--- config.mk ---
export PLATFORM = ihp-sg13g2
export DESIGN_NAME = layer_frame_relay
export DESIGN_NICKNAME = d
export VERILOG_FILES = /design/src/rtl/layer_frame_relay.sv
export SDC_FILE = /design/constraint.sdc
export NUM_CORES = 1
export LEC_CHECK = 0
export BUFFER_PORTS_ARGS = -buffer_cell sg13g2_buf_4
export CELL_PAD_IN_SITES_DETAIL_PLACEMENT = 2
export CELL_PAD_IN_SITES_GLOBAL_PLACEMENT = 2
export CORE_MARGIN = 17
export CORE_UTILIZATION = 42
export DETAILED_ROUTE_END_ITERATION = 6
export PLACE_DENSITY = 0.81
export RECOVER_POWER = 50
export SETUP_SLACK_MARGIN = 0.3
export SLEW_MARGIN = 10
export SYNTH_ARGS = -nofsm -noshare
export SYNTH_HDL_FRONTEND = slang
export SYNTH_SLANG_ARGS = --single-unit
export TNS_END_PERCENT = 100
--- constraint.sdc ---
create_clock -name clk -period 1.2 [get_ports clk]
set_input_delay 0.06 -clock clk [delete_from_list [all_inputs] [get_ports clk]]
set_output_delay 0.06 -clock clk [all_outputs]
set_load 0.1 [all_outputs]
--- src/rtl/layer_frame_relay.sv ---
// Single-frame relay: capture LEN words from upstream (optional ReLU on write), then replay them in order downstream.
// Latency: word 0 is presented the cycle after the last upstream accept; outputs are decoded from registered state only, so neither valid nor ready depends combinationally on the other side.
module layer_frame_relay #(
  parameter int WIDTH  = 16,
  parameter int LEN    = 32,
  parameter int LOGLEN = 6,
  parameter int RELU   = 1
) (
  input  logic                    clk,
  input  logic                    reset,
  input  logic signed [WIDTH-1:0] s_data_in_y,
  input  logic                    s_valid_y,
  output logic                    s_ready_y,
  output logic signed [WIDTH-1:0] m_data_out_x,
  output logic                    m_valid_x,
  input  logic                    m_ready_x,
  output logic                    frame_done
);

  localparam int AW = (LEN > 1) ? $clog2(LEN) : 1;
  localparam logic [LOGLEN-1:0] LAST = LOGLEN'(LEN - 1);

  typedef enum logic {FILL, DRAIN} state_t;

  state_t            state, state_nxt;
  logic [LOGLEN-1:0] wp, wp_nxt;
  logic [LOGLEN-1:0] rp, rp_nxt;
  logic              done_nxt;
  logic              wr_en;
  logic signed [WIDTH-1:0] wr_dat;
  logic signed [WIDTH-1:0] mem [LEN];

  // Clamp happens once at write so the replay path is a plain register read.
  assign wr_dat = ((RELU != 0) && s_data_in_y[WIDTH-1]) ? '0 : s_data_in_y;

  always_comb begin
    state_nxt = state;
    wp_nxt    = wp;
    rp_nxt    = rp;
    done_nxt  = 1'b0;
    wr_en     = 1'b0;
    s_ready_y = (state == FILL);
    m_valid_x = (state == DRAIN);
    case (state)
      FILL: begin
        if (s_valid_y) begin
          wr_en = 1'b1;
          if (wp == LAST) begin
            wp_nxt    = '0;
            rp_nxt    = '0;
            state_nxt = DRAIN;
          end else begin
            wp_nxt = wp + 1'b1;
          end
        end
      end
      DRAIN: begin
        if (m_ready_x) begin
          if (rp == LAST) begin
            rp_nxt    = '0;
            done_nxt  = 1'b1;
            state_nxt = FILL;
          end else begin
            rp_nxt = rp + 1'b1;
          end
        end
      end
      default: state_nxt = FILL;
    endcase
  end

  always_ff @(posedge clk or negedge reset) begin
    if (!reset) begin
      state      <= FILL;
      wp         <= '0;
      rp         <= '0;
      frame_done <= 1'b0;
    end else begin
      state      <= state_nxt;
      wp         <= wp_nxt;
      rp         <= rp_nxt;
      frame_done <= done_nxt;
    end
  end

  // Buffer contents are don't-care after reset; the output mux hides them.
  always_ff @(posedge clk) begin
    if (wr_en) mem[wp[AW-1:0]] <= wr_dat;
  end

  assign m_data_out_x = (state == DRAIN) ? mem[rp[AW-1:0]] : '0;

endmodule

== Yosys cells after proc, flatten, opt, wreduce, memory -nomap -nowiden ==
Memories as Yosys holds them, arrays and structs flattened.
Cells that the tools add are included.

* ROM bits: 0
* Input port bits: 20
* Memory bits (writable): 480
* Output and inout bits: 19
* Bits in latches: 0
* Memories kept: 1
* Word-level logic and storage cells: 35
* Bits in registers: 14

* Add/sub/neg operators: 2
* Reduce and logical (&&, ||, !) cells: 2
* Muxes and demuxes: 20
* Shift-type cells: 0
* $lt $le $gt $ge: 0
* Multiply operators: 0
* Div/mod/pow operators: 0
* Equal/unequal tests: 5
* Bitwise operators: 1

{| class="wikitable"
|+ Memories
! name !! words !! bits a word !! read ports !! clocked after Yosys merged registers in !! write ports !! RTL line !! text
|-
| mem || 32 || 15 || 1 || 0 || 1 || 31 || <nowiki>logic signed [WIDTH-1:0] mem [LEN];</nowiki>
|}

{| class="wikitable"
|+ Operators by type and width
! kind !! count
|-
| $mux W6 || 5
|-
| $mux W16 || 1
|-
| $mux W15 || 1
|-
| $add A6 B1 Y6 const B || 2
|-
| $eq A6 B5 Y1 const B || 2
|-
| $pmux W6 S2 || 1
|-
| $mux W1 || 11
|-
| $ne A2 B2 Y1 const B || 2
|-
| $reduce_and A3 Y1 || 1
|-
| $ne A2 B1 Y1 const B || 1
|-
| $pmux W1 S2 || 1
|-
| $reduce_and A2 Y1 || 1
|-
| $not A1 Y1 || 1
|}

== Logic depth before layout (Yosys ltp) ==
* Depth after elaboration: 4
* Mapped depth: 10
* Mapped depth without buffers: 5

== Worst setup path before layout ==
OpenSTA, ideal clock, no wires.

* Path kind: register to output
* Start point: reg state, in the netlist m_valid_x
* End point: out m_data_out_x[1]
* Arrival: 2.415 ns
* Cell stages (with the launch flop): 5
* Required time: 1.140 ns
* Setup slack: -1.275 ns
* Path through: dfrbpq_1 > buf_16 > inv_1 > buf_1 > nor4_1

* Longest elaborated chain between the ends: 1

{| class="wikitable"
|+ Ends and longest elaborated chain
! element !! RTL line !! text
|-
| from (decl) || 25 || <nowiki>state_t state, state_nxt;</nowiki>
|-
| from (signal assigned) || 79 || <nowiki>state <= state_nxt;</nowiki>
|-
| $mux W16 || 91 || <nowiki>assign m_data_out_x = (state == DRAIN) ? mem[rp[AW-1:0]] : '0;</nowiki>
|-
| to (decl) || 14 || <nowiki>output logic signed [WIDTH-1:0] m_data_out_x,</nowiki>
|}

No other way between the ends.

== Worst setup path after layout ==
* Start point: reg rp[0]
* End point: out m_data_out_x[12]

* Longest elaborated chain between the ends: 2

{| class="wikitable"
|+ Ends and longest elaborated chain
! element !! RTL line !! text
|-
| from (decl) || 27 || <nowiki>logic [LOGLEN-1:0] rp, rp_nxt;</nowiki>
|-
| from (signal assigned) || 81 || <nowiki>rp <= rp_nxt;</nowiki>
|-
| $mem_v2 Z32 W15 || -- ||
|-
| $mux W16 || 91 ||
|}

No other way between the ends.

==> impl_metrics.csv <==
group,metric,value,unit
synthesis,synthTopCellsByArea,"dfrbpq_1, mux2_1, mux4_1",
routing,wl,152.0,mm
power,p_sw,16910,µW
die,start_util,0.4275,
clock_tree,clockRootBuffer,"buf_16",
timing,maxSlewHeadroom,0.8065,
synthesis,synth_compound_area_frac,0.06614,
timing,fmaxAchievable,506.5,MHz
synthesis,netlist_area,43710,µm²
grt,grt_usage,0.1300,
routing,vias_per_cell,7.289,
die,n_tap_cell,0,
critical_path,start_kind,"register",
die,die_x,356.6,µm
routing,drtIter0Drc,1881,
timing,min_period_over_period,1.645,
clock_tree,htree_levels,4,
min_path,hold_start,"s_data_in_y[8]",
clock_tree,path_clk_slew,0.03,ns
clock_tree,cts_tree,"built",
synthesis,synth_common_cells,"dfrbpq_1, mux2_1, o21ai_1, nand2_1, mux4_1",
critical_path,endpoint_kind,"output port",
timing,finalHoldViolations,0,
clock_tree,numCtsBuffers,79,
synthesis,syn_inst,1869,
timing,drv_fanout,1,
run,max_cap_viol_count,0,
power,p_leak,3.210,µW
die,io_pins,39,
critical_path,timing.rr.start,"m_valid_x",
placed_design,port_buffers,37,
min_path,min_path_type,"in -> reg",
routing,wl_per_cell,54.88,µm
synthesis,yosysSeqAreaShare,0.5536,
timing,clock_skew,0.02089,ns
placed_design,routabilityCongestion,0.4618,
synthesis,synth_comb_area_leader,"multiplexers",
critical_path,worstRegToRegCells,12,
layout,final_nets,2788,
synthesis,synth_area_leader_cell,"dfrbpq_1",
power,seq_power_share,0.446,
routing,ant_nets,0,
routing,num_vias,20182,
synthesis,ys.flop_type,"dfrbpq_1",
synthesis,synth-simple-area-share,0.07708,
layout,n_fill_cell,5323,
synthesis,synth-seq-cells,494,
routing,drt_drc_violations_left,0,
grt,antenna_found_initial,0,
timing,fin_crit,1.975,ns
layout,multi_input_area,16650,µm²
critical_path,crit_required,1.14,ns
routing,drt_first_pass_iters,5,
clock_tree,insertion_delay,0.35,ns
synthesis,synth.area.mux_share,0.2236,
min_path,hold_depth,3,
grt,grt_max_degree,17,
layout,register_area,24210,µm²
die,core,102300,µm²
grt,first_global_vias,19329,
synthesis,yosysWarningCount,1,
clock_tree,clock-sinks,494,
power,intPower,47670,µW
critical_path,worstPathMaxFanout,7,
critical_path,crit_arrival,1.91,ns
critical_path,reg2reg_slack,-0.53,ns
synthesis,ys_types,38,
clock_tree,cts_buffer_depth,3,
power,power_frac_comb,0.315,
min_path,hold_end,"mem[24][8]",
timing,setup_viol,506,
timing,rsz0062_at_grt,"yes",
layout,fin_util,0.5841,
status,outcome,"finished, violations left",
layout,layout-drive-gt1-share,0.2420,
critical_path,crit_type,"reg -> out",
die,rows,84,
die,dieHeight,356.6,µm
timing,setup_ws,-0.7745,ns
power,p_sw_frac,0.2618,
grt,grt_pass1_wl,181.9,mm
power,p_clk_frac,0.239,
placed_design,dp_hpwl,82.66,mm
synthesis,yosys.area.top_type_share,0.5536,
power,powerDensity,1081,nW/µm²
layout,syn2layout_area_growth,36.65,%
grt,overflow,0,
synthesis,yosysMostFrequentCell,"dfrbpq_1",
critical_path,worstReg2RegEnd,"mem[8][3]",
power,ir_drop,23900,µV
die,die-area,127200,µm²
synthesis,synth-xor-area-share,0.001328,
timing,slew_violations,0,
layout,antenna_cells,0,
timing,setup_tns,-182.92,ns
timing,worstMarginPinSlew,0.4852,ns
synthesis,avgSynthCellArea,23.39,µm²
status,violations,"fanout limit, setup timing",
==> metrics by stage <==
step | cell area (µm²) | cells | power (µW) | hold WS (ns) | worst slack [ns]
2_1_floorplan | 48390 | 2348 | 39600 | 0.1570 | -0.4404
3_3_place_gp | 50510 | 2578 | 43800 | 0.2706 | -0.3759
3_5_place_dp | 50510 | 2578 | 44320 | 0.2780 | -0.4073
4_1_cts | 56410 | 2705 | 60950 | 0.004550 | -0.6404
5_1_grt | 59730 | 2769 | 65940 | 0.006828 | -0.8846
6_report | 59730 | 2769 | 64580 | 0.07279 | -0.7745
==> placed cells by master (no fill, tap or decap), types with 16 or more instances in the layout <==
cell type / instances
a21oi_1: 19
a22oi_1: 22
buf_1: 145
buf_16: 193
buf_2: 80
buf_4: 51
buf_8: 160
dfrbpq_1: 488
mux2_1: 330
mux4_1: 98
nand2_1: 124
nand2_2: 108
nand2b_1: 33
nand3_1: 16
nor2_2: 17
nor2b_1: 23
o21ai_1: 235
tiehi: 480
==> per-layer routing <==
layer   routed length (µm)  global-route usage  vias up
Metal1                   -                   -     8443
Metal2               83870              0.3510    10555
Metal3               54900              0.1798     1176
Metal4               13130            0.007263        8
Metal5                  64                   0        -
==> layout make-up <==
class	instances	area share
sequential	494	0.4053
multi-input combinational	1138	0.2788
timing repair buffer	561	0.1939
clock buffer	81	0.06151
tie	481	0.05844
inverter	13	0.001853
clock inverter	1	0.0001215
==> sequential cells by signal, summed over array words and instances, names as in the netlist <==
| signal | count |
|---|---|
| wp | 6 |
| rp | 6 |
| mem | 480 |
| m_valid_x | 1 |
| frame_done | 1 |
==> how the worst max path moves through the flow <==
stage               startpoint                to  cells after the start
CTS                      rp[2]  m_data_out_x[12]                      9
global placement         rp[0]  m_data_out_x[12]                      9
floorplan            m_valid_x  m_data_out_x[12]                      7
global route             rp[4]  m_data_out_x[12]                      8
finish                   rp[0]  m_data_out_x[12]                      8
detailed placement       rp[2]  m_data_out_x[12]                      9
==> worst max-delay path, stage by stage (launching register included) <==
cell	delay (ns)
dfrbpq_2	0.23
buf_8	0.12
and2_2	0.12
buf_2	0.12
a221oi_1	0.32
a21oi_1	0.16
o21ai_1	0.25
buf_2	0.17
buf_16	0.09
==> power groups by stage <==
stage / Clock, µW / Combinational (µW) / Sequential (µW)
floorplan: 0 / 11700 / 27900
global placement: 0 / 15500 / 28300
detailed placement: 0 / 15900 / 28400
CTS: 15000 / 17600 / 28300
global route: 15900 / 21000 / 29000
finish: 15400 / 20400 / 28800
==> cell families after synthesis <==
group / after synthesis
AOI/OAI and AO/OA: 302
DFF: 494
muxes: 431
and+or+nand+nor: 401
buffers and inverters: 235
other: 2
xor gates and xnor gates: 4
==> timing repair <==
| action | CTS | global route |
|---|---|---|
| setup buffers | 33 | 63 |
| endpoints found under the hold margin | 30 | 1 |
| endpoints found under the setup margin | 509 | 510 |
| hold buffers | 12 | 1 |
| pin swaps | 52 | 80 |
| resized for setup | 210 | 255 |
Note: power is estimated with default switching activity, not from simulation.
